$ cat config.mk
export PLATFORM = asap7
export DESIGN_NAME = cmd_word_assembler
export DESIGN_NICKNAME = d
export VERILOG_FILES = /design/src/rtl/cmd_word_assembler.sv
export SDC_FILE = /design/constraint.sdc
export NUM_CORES = 1
export LEC_CHECK = 0
export BUFFER_PORTS_ARGS = -buffer_cell BUFx2_ASAP7_75t_R
export CORE_MARGIN = 1
export CORE_UTILIZATION = 60
export CORNER = TC
export DETAILED_ROUTE_END_ITERATION = 16
export GPL_ROUTABILITY_DRIVEN = 0
export HOLD_SLACK_MARGIN = 15.0
export PLACE_DENSITY = 0.88
export SLEW_MARGIN = 40
export SYNTH_ARGS = -nofsm -noshare
export SYNTH_HDL_FRONTEND = slang
export SYNTH_SLANG_ARGS = --single-unit
$ cat constraint.sdc
# times in ps, capacitances in fF
create_clock -name clk -period 520 [get_ports clk]
set_clock_uncertainty 5 [all_clocks]
set_input_delay 0 -clock clk [delete_from_list [all_inputs] [get_ports clk]]
set_output_delay 0 -clock clk [all_outputs]
set_load 5 [all_outputs]
$ cat src/rtl/cmd_word_assembler.sv
// Byte-stream to command-word assembler with an output FIFO and inter-byte timeout resync.
// Optional per-frame checksum byte verification: define CMD_ASM_CHKSUM_EN.
module cmd_word_assembler #(
    parameter int unsigned WORD_W      = 16,
    parameter int unsigned DEPTH       = 4,
    parameter int unsigned TIMEOUT_CYC = 1000,
    parameter int unsigned CNT_W       = 8
) (
    input  logic                     clk,
    input  logic                     rst,
    input  logic [7:0]               rx_data,
    input  logic                     rx_valid,
    output logic                     rx_ready,
    output logic [WORD_W-1:0]        word_out,
    output logic                     word_valid,
    input  logic                     word_ready,
    output logic [$clog2(DEPTH):0]   fifo_level,
    output logic                     sync_err,
    output logic [CNT_W-1:0]         err_cnt
);

    localparam int unsigned NB = WORD_W / 8;
`ifdef CMD_ASM_CHKSUM_EN
    localparam int unsigned FL = NB + 1;
`else
    localparam int unsigned FL = NB;
`endif
    localparam int unsigned IDX_W  = (FL > 1) ? $clog2(FL) : 1;
    localparam int unsigned PTR_W  = $clog2(DEPTH);
    localparam int unsigned LVL_W  = PTR_W + 1;
    localparam int unsigned IDLE_W = (TIMEOUT_CYC > 0) ? $clog2(TIMEOUT_CYC + 1) : 1;

    logic [IDX_W-1:0]  idx_q, idx_d;
    logic [WORD_W-1:0] sh_q, sh_d;
    logic [IDLE_W-1:0] idle_q, idle_d;
    logic [WORD_W-1:0] mem_q [DEPTH];
    logic [WORD_W-1:0] mem_d [DEPTH];
    logic [PTR_W-1:0]  wr_ptr_q, wr_ptr_d;
    logic [PTR_W-1:0]  rd_ptr_q, rd_ptr_d;
    logic [LVL_W-1:0]  lvl_q, lvl_d;
    logic [WORD_W-1:0] word_out_q, word_out_d;
    logic              word_valid_q, word_valid_d;
    logic              rx_ready_q, rx_ready_d;
    logic              sync_err_q, sync_err_d;
    logic [CNT_W-1:0]  err_cnt_q, err_cnt_d;
`ifdef CMD_ASM_CHKSUM_EN
    logic [7:0]        sum_q, sum_d;
`endif

    logic              accept;
    logic              pop;
    logic              timeout;
    logic              push;
    logic [WORD_W-1:0] push_word;

    // Frame assembly, timeout resync, FIFO bookkeeping and next-cycle output values
    always_comb begin
        idx_d      = idx_q;
        sh_d       = sh_q;
        idle_d     = idle_q;
        mem_d      = mem_q;
        wr_ptr_d   = wr_ptr_q;
        rd_ptr_d   = rd_ptr_q;
        sync_err_d = 1'b0;
        err_cnt_d  = err_cnt_q;
        push       = 1'b0;
        push_word  = '0;
`ifdef CMD_ASM_CHKSUM_EN
        sum_d      = sum_q;
`endif

        accept  = rx_valid & rx_ready_q;
        pop     = word_valid_q & word_ready;
        timeout = (TIMEOUT_CYC != 0) && (idx_q != '0) && (idle_q == IDLE_W'(TIMEOUT_CYC));

        if (timeout) begin
            idx_d      = '0;
            sh_d       = '0;
            idle_d     = '0;
            sync_err_d = 1'b1;
`ifdef CMD_ASM_CHKSUM_EN
            sum_d      = '0;
`endif
        end else if (idx_q == '0) begin
            idle_d = '0;
        end else if (!accept) begin
            idle_d = idle_q + IDLE_W'(1);
        end

        // A byte taken in the timeout cycle starts a fresh frame, hence idx_d/sh_d here
        if (accept) begin
            idle_d = '0;
            if (idx_d == IDX_W'(FL - 1)) begin
                idx_d = '0;
`ifdef CMD_ASM_CHKSUM_EN
                if (rx_data == sum_d) begin
                    push      = 1'b1;
                    push_word = sh_d;
                end else if (err_cnt_q != {CNT_W{1'b1}}) begin
                    err_cnt_d = err_cnt_q + CNT_W'(1);
                end
                sum_d = '0;
`else
                push      = 1'b1;
                push_word = (sh_d << 8) | WORD_W'(rx_data);
`endif
                sh_d  = '0;
            end else begin
                idx_d = idx_d + IDX_W'(1);
                sh_d  = (sh_d << 8) | WORD_W'(rx_data);
`ifdef CMD_ASM_CHKSUM_EN
                sum_d = sum_d + rx_data;
`endif
            end
        end

        if (pop) begin
            rd_ptr_d = rd_ptr_q + PTR_W'(1);
        end
        if (push) begin
            mem_d[wr_ptr_q] = push_word;
            wr_ptr_d        = wr_ptr_q + PTR_W'(1);
        end
        lvl_d = lvl_q + LVL_W'(push) - LVL_W'(pop);

        word_valid_d = (lvl_d != '0);
        word_out_d   = word_valid_d ? mem_d[rd_ptr_d] : '0;
        // Only the frame-closing byte needs FIFO space
        rx_ready_d   = !((idx_d == IDX_W'(FL - 1)) && (lvl_d == LVL_W'(DEPTH)));
    end

    always_ff @(posedge clk or negedge rst) begin
        if (!rst) begin
            idx_q        <= '0;
            sh_q         <= '0;
            idle_q       <= '0;
            for (int i = 0; i < int'(DEPTH); i++) begin
                mem_q[i] <= '0;
            end
            wr_ptr_q     <= '0;
            rd_ptr_q     <= '0;
            lvl_q        <= '0;
            word_out_q   <= '0;
            word_valid_q <= 1'b0;
            rx_ready_q   <= 1'b1;
            sync_err_q   <= 1'b0;
            err_cnt_q    <= '0;
`ifdef CMD_ASM_CHKSUM_EN
            sum_q        <= '0;
`endif
        end else begin
            idx_q        <= idx_d;
            sh_q         <= sh_d;
            idle_q       <= idle_d;
            mem_q        <= mem_d;
            wr_ptr_q     <= wr_ptr_d;
            rd_ptr_q     <= rd_ptr_d;
            lvl_q        <= lvl_d;
            word_out_q   <= word_out_d;
            word_valid_q <= word_valid_d;
            rx_ready_q   <= rx_ready_d;
            sync_err_q   <= sync_err_d;
            err_cnt_q    <= err_cnt_d;
`ifdef CMD_ASM_CHKSUM_EN
            sum_q        <= sum_d;
`endif
        end
    end

    assign rx_ready   = rx_ready_q;
    assign word_out   = word_out_q;
    assign word_valid = word_valid_q;
    assign fifo_level = lvl_q;
    assign sync_err   = sync_err_q;
    assign err_cnt    = err_cnt_q;

endmodule

==> flow_metrics.py, run 1 <==
metrics = {
    "synthesis": {
        "netlist_area_um2": 78.1,
        "synth_seq_cells": 109,
        "ys_seq_area_share_pct": 52.9,
        "ys_types": 32,
        "synthCells": 507,
        "synth_flop_cell": "DFFASRHQNx1",
        "synth.avg_cell_area_um2": 0.154,
        "ys.warnings.count": 1,
        "synth-async-reset-ratio_pct": 100,
    },
    "global_route": {
        "grt_pass1_wl_um": 2570,
        "gr-total-overflow": 0,
        "grt_pass1_vias": 5076,
        "grt_max_degree": 72,
        "grtUsageTotal_pct": 11.1,
    },
    "finish": {
        "final_cell_mix": "109 x DFFASRHQNx1, 109 x TIEHIx1, 81 x BUFx2",
        "instances_no_fill": 778,
        "syn_to_final_growth_pct": 18.0,
        "ff_latch_area_um2": 41.3,
        "final.fill_count": 544,
        "utilization_pct": 73.4,
        "multi_input_area_um2": 30.6,
        "nNetsFinal": 704,
        "drive_above_1_share_pct": 33.6,
        "n_antenna_cell": 0,
    },
    "detailed_routing": {
        "drt-total-wl_um": 1580,
        "drc": 0,
        "post_drt_wl_per_cell_um": 2.03,
        "antenna_left": 0,
        "drtIter0Drc": 271,
        "num_vias": 5661,
        "vias_per_cell": 7.28,
        "dr.pass1.iters": 4,
    },
    "worst_setup_path": {
        "path_cells": "OR4x1 > OR5x1 > BUFx6f > NAND2x1 > BUFx6f > NAND2x1 > OA211x2 > OA211x2",
        "cp_data_required_time_ps": 577,
        "cp_max_fo": 64,
        "cp-start-kind": "flip-flop",
        "cp-end-kind": "flip-flop",
        "path_class": "reg2reg",
        "cp_slowest_cell": "NAND2x1",
        "crit_arrival_ps": 547,
        "slowest_delay_ps": 89,
    },
    "timing": {
        "period_minus_slack_ps": 490,
        "min_period_over_period_pct": 94.2,
        "worst_slew_pin_slew_ps": 155,
        "setup_violations": 0,
        "finalMaxSlewViolations": 0,
        "hold_viol_final": 0,
        "tns_ps": 0,
        "max_freq_mhz": 2040,
        "rsz0062_at_grt": "false",
        "slew_headroom_pct": 51.6,
    },
    "power_and_ir_drop": {
        "internal-power_mw": 0.864,
        "power_density_nw_per_um2": 14700,
        "irDropWorstVdd_uv": 5310,
        "power_mw": 1.35,
        "power_frac_comb_pct": 54.1,
        "p_sw_share_pct": 36.2,
        "power.switching_mw": 0.491,
        "p_leak_nw": 57.7,
        "p_seq_share_pct": 35.1,
        "clkPwrFrac_pct": 10.8,
    },
    "place": {
        "dp_hpwl_um": 1030,
        "place_inst": 712,
        "numPortBuffers": 33,
    },
    "cts": {
        "postCtsHoldBufs": 48,
        "cts-root-buf": "BUFx4",
        "cts.reportedPaths.clkPinSlew_ps": 29,
        "cts_setup_buffers": 0,
        "clk_path_buf_depth": 2,
        "cts_tree": "done",
        "clock_sinks": 109,
        "clk_latency_ps": 67,
        "cts_htree_levels": 3,
        "cts_buffers": 9,
    },
    "worst_hold_path": {
        "hp-class": "in2reg",
    },
    "floorplanning": {
        "std_cell_rows": 41,
        "die_area_um2": 180,
        "start_util_pct": 62.2,
        "die_h_um": 13.4,
        "core_area_um2": 126,
        "boundaryPins": 42,
        "die_w_um": 13.4,
    },
    "status": {
        "status": "completed",
    },
    "run": {
        "cap_viol_max_count": 0,
    },
}
worst paths after layout:
path                                           end  cells after the start  slack [ps]                 from
min reg2reg                    mem_q[42]$_DFF_PN0_                      1          49  mem_q[42]$_DFF_PN0_
max in group asynchronous      mem_q[15]$_DFF_PN0_                      7         427                  rst
min                             mem_q[0]$_DFF_PN0_                      5          20           rx_data[0]
max                          word_out[5]$_DFF_PN0_                      8          30  idle_q[5]$_DFF_PN0_
max reg2reg                  word_out[5]$_DFF_PN0_                      8          30  idle_q[5]$_DFF_PN0_
min in group asynchronous  fifo_level[0]$_DFF_PN0_                      7          33                  rst
critical path, delay by kind of cell (launching register included):
family | cells | cell delay [ps]
AO/OA/AOI/OAI | 2 | 70
buffers and inverters | 2 | 84
flip-flops | 1 | 76
AND/OR/NAND/NOR | 4 | 207
cell usage after synthesis (10+ instances only):
cell type / count / area share, %
DFFASRHQNx1: 109 / 53
INVx1: 69 / 3.9
OA211x2: 48 / 7.2
AO21x1: 47 / 5.3
OA21x2: 41 / 5.4
AND3x1: 37 / 4.1
BUFx2: 29 / 2.7
AOI21x1: 27 / 4.0
NAND2x1: 19 / 2.1
OR3x1: 14 / 1.6
AND2x2: 10 / 1.1
layer usage:
layer | routed length [µm] | GRT usage [%] | part of all wire (%)
M5 | 42 | 3.24 | 2.7
M7 | 0 | 0 | 0
M3 | 815 | 22.7 | 52
M2 | 494 | 26.1 | 31
M4 | 226 | 2.50 | 14
M6 | 0 | 0 | 0
cell type report:
| class | instances | area share (%) |
|---|---|---|
| clock inverter | 2 | 0.158 |
| timing repair buffer | 97 | 8.41 |
| inverter | 70 | 3.34 |
| multi-input combinational | 287 | 33.1 |
| sequential | 109 | 44.8 |
| tie | 117 | 5.55 |
| clock buffer | 14 | 1.98 |
| tap | 82 | 2.59 |
power by group through the flow:
stage	Sequential (mW)	Clock [mW]	Combinational (mW)
finish	0.476	0.146	0.733
global route	0.481	0.153	0.761
CTS	0.475	0.145	0.726
detailed placement	0.484	0	0.710
global placement	0.481	0	0.682
floorplan	0.475	0	0.614
registers in the layout (all words and copies together), names as in the netlist, 2 cells and up:
register,flops
mem_q,64
wr_ptr_q,2
sh_q,8
idle_q,10
fifo_level,3
word_out,16
rd_ptr_q,2
per-stage QoR:
step / worst slack, ps / hold slack [ps] / instance area (µm²)
2_1_floorplan: 110 / -31.7 / 83.1
3_3_place_gp: 89.7 / 33.8 / 86.0
6_report: 30.0 / 20.3 / 92.2
3_5_place_dp: 81.1 / 33.3 / 86.5
5_1_grt: 38.6 / 15.2 / 92.2
4_1_cts: 73.0 / 16.3 / 92.0
cell families after synthesis:
kind of cell | share of synthesized area (%)
AO/OA/AOI/OAI | 26.2
XOR/XNOR | 1.44
adder cells (fa/ha/maj) | 0.261
buffers and inverters | 7.88
flip-flops | 52.9
other | 0.112
AND/OR/NAND/NOR | 11.2
(Power assumes the default switching activity.)
==> run 2: changes to the inputs <==
==> constraint.sdc (replaced) <==
# times in ps, capacitances in fF
create_clock -name clk -period 520 [get_ports clk]
set_clock_uncertainty 5 [all_clocks]
set_input_delay 78 -clock clk [delete_from_list [all_inputs] [get_ports clk]]
set_output_delay 78 -clock clk [all_outputs]
set_load 5 [all_outputs]
==> run 2 against run 1 <==
  * Design area down 4.2%
  * Largest power group unchanged
  * Global-route usage down 0.92 points
  * Worst setup slack better by 36 ps
==> flow_metrics.py, run 2 (synthesized netlist as in run 1, its figures left out) <==
metrics = {
    "timing": {
        "max_freq_mhz": 2200,
        "worst_slew_pin_slew_ps": 160,
        "finalMaxSlewViolations": 0,
        "setup_violations": 0,
        "hold_viol_final": 0,
        "min_period_over_period_pct": 87.2,
        "tns_ps": 0,
        "slew_headroom_pct": 50.0,
        "period_minus_slack_ps": 454,
        "rsz0062_at_grt": "false",
    },
    "worst_setup_path": {
        "path_cells": "OR4x1 > OR5x1 > BUFx6f > NAND2x1 > BUFx6f > NAND2x1 > OA211x2 > OA211x2",
        "reg2reg_slack_ps": 66,
        "r2r-start": "idle_q[5]$_DFF_PN0_",
        "ff2ff_path_depth": 8,
        "cp-start-kind": "flip-flop",
        "cp_data_required_time_ps": 575,
        "crit_path_start": "idle_q[5]$_DFF_PN0_",
        "cp-end-kind": "flip-flop",
        "cp_slowest_cell": "DFFASRHQNx1",
        "slowest_delay_ps": 76,
        "timing.rr.end": "word_out[6]$_DFF_PN0_",
        "crit_arrival_ps": 509,
        "critical_path.endpoint": "word_out[6]$_DFF_PN0_",
        "cp_max_fo": 64,
        "path_class": "reg2reg",
    },
    "place": {
        "numPortBuffers": 33,
        "dp_hpwl_um": 1020,
        "place_inst": 712,
    },
    "finish": {
        "top_register": "mem_q",
        "final_cell_mix": "109 x DFFASRHQNx1, 109 x TIEHIx1, 69 x INVx1",
        "largest_reg_flops": 64,
        "utilization_pct": 70.4,
        "n_antenna_cell": 0,
        "instances_no_fill": 729,
        "drive_above_1_share_pct": 28.6,
        "nNetsFinal": 655,
        "syn_to_final_growth_pct": 13.1,
        "final.fill_count": 606,
    },
    "floorplanning": {
        "core_area_um2": 126,
        "die_w_um": 13.4,
        "start_util_pct": 62.2,
        "die_h_um": 13.4,
        "die_area_um2": 180,
        "std_cell_rows": 41,
        "boundaryPins": 42,
    },
    "detailed_routing": {
        "top_layer": "M5",
        "vias_per_cell": 7.31,
        "drt-total-wl_um": 1460,
        "wl_m2_um": 465,
        "wl_m4_um": 190,
        "dr_wl_m3_um": 762,
        "drtIter0Drc": 185,
        "antenna_left": 0,
        "dr.pass1.iters": 4,
        "post_drt_wl_per_cell_um": 2.00,
        "drc": 0,
        "num_vias": 5332,
    },
    "cts": {
        "cts_tree": "done",
        "cts.reportedPaths.clkPinSlew_ps": 28,
        "clk_latency_ps": 66,
        "cts_buffers": 9,
        "clk_path_buf_depth": 2,
        "clock_sinks": 109,
        "cts-root-buf": "BUFx4",
        "cts_setup_buffers": 0,
        "cts_htree_levels": 3,
    },
    "global_route": {
        "gr-total-overflow": 0,
        "grt_pass1_vias": 4750,
        "grtUsageTotal_pct": 10.2,
        "grt_pass1_wl_um": 2350,
        "grt_max_degree": 73,
    },
    "power_and_ir_drop": {
        "p_leak_nw": 53.7,
        "irDropWorstVdd_uv": 4560,
        "power_density_nw_per_um2": 15000,
    },
    "run": {
        "cap_viol_max_count": 0,
    },
    "worst_hold_path": {
        "hp-class": "in2async",
    },
    "status": {
        "status": "completed",
    },
}
==> run 2: cell types whose count changed in the layout (fill, tap and decap cells not counted), sizes merged <==
| cell | before | now |
|---|---|---|
| INV | 72 | 70 |
| BUF | 111 | 64 |
==> run 2: where the power goes <==
part | leakage, nW | switching, mW | internal (mW) | total [mW]
registers | 19.5 | 0.0582 | 0.418 | 0.477
logic | 32.1 | 0.348 | 0.367 | 0.715
clock network | 2.13 | 0.0743 | 0.0597 | 0.134
==> run 2: metrics by stage <==
step / power (mW) / hold WS (ps) / setup slack (ps) / cell area, µm²
detailed placement: 1.19 / 50.4 / 84.0 / 86.5
CTS: 1.32 / 16.5 / 75.7 / 88.3
global route: 1.37 / 30.3 / 52.6 / 88.3
floorplan: 1.09 / 46.3 / 110 / 83.1
global placement: 1.16 / 50.0 / 90.0 / 86.1
finish: 1.33 / 31.9 / 66.4 / 88.3
==> run 2: what timing repair did <==
action	4_1_cts	5_1_grt
hold buffers	0	1
hold endpoints to repair	0	7
gates resized for setup	0	0
==> run 2: routing by layer <==
layer  up-vias  track usage [%]
M1        1886                -
M2        2971             23.9
M3         435             20.9
M4          40             2.10
M5           0             3.12
M6           0                0
M7           -                0
==> run 2: final cells by class <==
cell class	instances	area (µm²)	area share, %
inverters	70	3.08	3.48
well taps	82	2.39	2.71
clock buffers	16	1.76	2.00
repair buffers	48	4.10	4.64
multi-input cells	287	30.6	34.6
tie cells	117	5.12	5.79
flip-flops and latches	109	41.3	46.8
==> run 2: worst max-delay path: cells and delay by family, from the launching register on <==
family | cells | cell delay (ps)
AOI/OAI and AO/OA | 2 | 71
buffers and inverters | 2 | 93
and+or+nand+nor | 4 | 189
DFF | 1 | 76
==> run 2: worst min path at each step <==
stage,slack [ps],cells past startpoint,end,from
after detailed placement,50,1,mem_q[42]$_DFF_PN0_,mem_q[42]$_DFF_PN0_
after global placement,50,1,mem_q[63]$_DFF_PN0_,mem_q[63]$_DFF_PN0_
after floorplan,46,0,rx_ready$_DFF_PN1_,rst
after global routing,30,2,idle_q[8]$_DFF_PN0_,rst
final,32,2,idle_q[5]$_DFF_PN0_,rst
after CTS,17,1,idle_q[5]$_DFF_PN0_,rst
==> run 3: changes to the inputs <==
--- a/config.mk
+++ b/config.mk
@@ -12,6 +12,7 @@
 export DETAILED_ROUTE_END_ITERATION = 16
 export GPL_ROUTABILITY_DRIVEN = 0
 export HOLD_SLACK_MARGIN = 15.0
+export MAX_ROUTING_LAYER = M5
 export PLACE_DENSITY = 0.88
 export SLEW_MARGIN = 40
 export SYNTH_ARGS = -nofsm -noshare
==> constraint.sdc (replaced) <==
# times in ps, capacitances in fF
create_clock -name clk -period 520 [get_ports clk]
set_clock_uncertainty 5 [all_clocks]
set_input_delay 78 -clock clk [delete_from_list [all_inputs] [get_ports clk]]
set_output_delay 78 -clock clk [all_outputs]
set_load 2 [all_outputs]
==> run 3 against run 2 <==
  * Register-to-register slack worse by 36 ps
  * Sequential share of layout area decreased by 0.38 points
  * Final cell count rose by 0.41%
  * Sequential power about the same
  * Critical endpoint unchanged
  * Largest cell class unchanged
  * Largest power group unchanged
==> flow_metrics.py, run 3 (synthesized netlist as in run 1, its figures left out) <==
metrics = {
    "timing": {
        "layout_setup_ws_ps": 29.9,
        "slew_headroom_pct": 51.5,
        "min_period_over_period_pct": 94.2,
        "max_freq_mhz": 2040,
        "period_minus_slack_ps": 490,
        "worst_slew_pin_slew_ps": 155,
        "rsz0062_at_grt": "false",
        "finalMaxSlewViolations": 0,
        "tns_ps": 0,
        "hold_viol_final": 0,
        "setup_violations": 0,
    },
    "detailed_routing": {
        "dr.pass1.iters": 4,
        "drc": 0,
        "drtIter0Drc": 156,
        "vias_per_cell": 7.20,
        "num_vias": 5270,
        "antenna_left": 0,
        "post_drt_wl_per_cell_um": 2.02,
        "drt-total-wl_um": 1480,
    },
    "power_and_ir_drop": {
        "clkPwrFrac_pct": 10.5,
        "p_sw_share_pct": 35.1,
        "irDropWorstVdd_uv": 5140,
        "p_leak_nw": 54.9,
        "power_frac_comb_pct": 52.8,
        "power.switching_mw": 0.455,
        "p_seq_share_pct": 36.7,
        "power_density_nw_per_um2": 14500,
        "power_mw": 1.30,
        "internal-power_mw": 0.841,
    },
    "floorplanning": {
        "std_cell_rows": 41,
        "start_util_pct": 62.2,
        "die_area_um2": 180,
        "core_area_um2": 126,
        "die_h_um": 13.4,
        "boundaryPins": 42,
        "die_w_um": 13.4,
    },
    "finish": {
        "final.fill_count": 608,
        "top_register": "mem_q",
        "final_cell_mix": "109 x DFFASRHQNx1, 109 x TIEHIx1, 69 x INVx1",
        "fin_area_um2": 89.0,
        "nNetsFinal": 658,
        "n_antenna_cell": 0,
        "syn_to_final_growth_pct": 14.0,
        "drive_above_1_share_pct": 28.9,
        "largest_reg_flops": 64,
    },
    "worst_setup_path": {
        "cp_max_fo": 64,
        "cp_data_required_time_ps": 577,
        "reg2reg_slack_ps": 30,
        "path_class": "reg2reg",
        "r2r-start": "idle_q[5]$_DFF_PN0_",
        "cp-end-kind": "flip-flop",
        "cp-start-kind": "flip-flop",
        "timing.rr.end": "word_out[6]$_DFF_PN0_",
        "crit_arrival_ps": 547,
        "ff2ff_path_depth": 8,
    },
    "cts": {
        "cts-root-buf": "BUFx4",
        "cts_setup_buffers": 0,
        "clk_latency_ps": 67,
        "cts.reportedPaths.clkPinSlew_ps": 30,
        "cts_tree": "done",
        "cts_buffers": 9,
        "clock_sinks": 109,
        "cts_htree_levels": 3,
        "clk_path_buf_depth": 2,
    },
    "global_route": {
        "grtUsageTotal_pct": 13.8,
        "gr-total-overflow": 0,
        "grt_max_degree": 76,
        "grt_pass1_vias": 4748,
        "grt_pass1_wl_um": 2420,
    },
    "run": {
        "cap_viol_max_count": 0,
    },
    "place": {
        "place_area_um2": 86.4,
        "dp_hpwl_um": 1010,
        "numPortBuffers": 33,
        "post-place-ws_ps": 79.9,
    },
    "worst_hold_path": {
        "hp-class": "in2async",
    },
    "status": {
        "status": "completed",
    },
}
==> run 3: cell count changes in the layout (fill, tap and decap cells not counted), sizes merged <==
cell,before,now
INV,70,72
BUF,64,65
==> run 3: per-layer routing <==
metal  GRT usage (%)  vias up  routed length (µm)
M3              20.9      434                 760
M5              3.05        0                  38
M7                 -        -                   0
M6                 -        0                   0
M1                 -     1892                   -
M4              2.43       44                 198
M2              25.4     2900                 481
==> run 3: area by class of cell <==
class	count	area (µm²)	share of cell area [%]
clock buffer	14	1.62	1.82
clock inverter	2	0.175	0.196
inverter	70	3.08	3.46
multi-input combinational	287	30.6	34.3
sequential	109	41.3	46.4
tap	82	2.39	2.69
tie	117	5.12	5.75
timing repair buffer	51	4.78	5.37
==> run 3: worst max path at each step <==
| stage | start | endpoint |
|---|---|---|
| 6_report | idle_q[5]$_DFF_PN0_ | word_out[6]$_DFF_PN0_ |
| 3_5_place_dp | idle_q[5]$_DFF_PN0_ | word_out[6]$_DFF_PN0_ |
| 4_1_cts | idle_q[5]$_DFF_PN0_ | word_out[6]$_DFF_PN0_ |
| 2_1_floorplan | idle_q[5]$_DFF_PN0_ | word_out[10]$_DFF_PN0_ |
| 5_1_grt | idle_q[5]$_DFF_PN0_ | word_out[2]$_DFF_PN0_ |
| 3_3_place_gp | idle_q[5]$_DFF_PN0_ | word_out[2]$_DFF_PN0_ |
==> run 3: power groups by stage <==
stage	sequential (mW)	combinational (mW)	clock, mW
2_1_floorplan	0.475	0.584	0
3_3_place_gp	0.481	0.651	0
3_5_place_dp	0.484	0.675	0
4_1_cts	0.476	0.677	0.136
5_1_grt	0.481	0.711	0.144
6_report	0.476	0.684	0.136
==> run 3: per-stage QoR <==
step,hold slack [ps],cells,util [%]
after floorplan,46.3,622,-
after global placement,50.0,709,68.6
after detailed placement,50.3,711,68.8
after CTS,35.5,727,70.2
after global routing,27.0,732,70.9
final,31.2,732,70.9
==> run 3: worst max-delay path, cell delays in order, from the launching register on <==
cell and delay [ps]:
DFFASRHQNx1 76, OR4x1 43, OR5x1 58, BUFx6f 36, NAND2x1 89, BUFx6f 48, NAND2x1 18, OA211x2 39
OA211x2 32
==> run 3: what timing repair did <==
| item | CTS | global route |
|---|---|---|
| hold endpoints to repair | 0 | 8 |
| resized for setup | 0 | 0 |
| hold buffers | 0 | 3 |
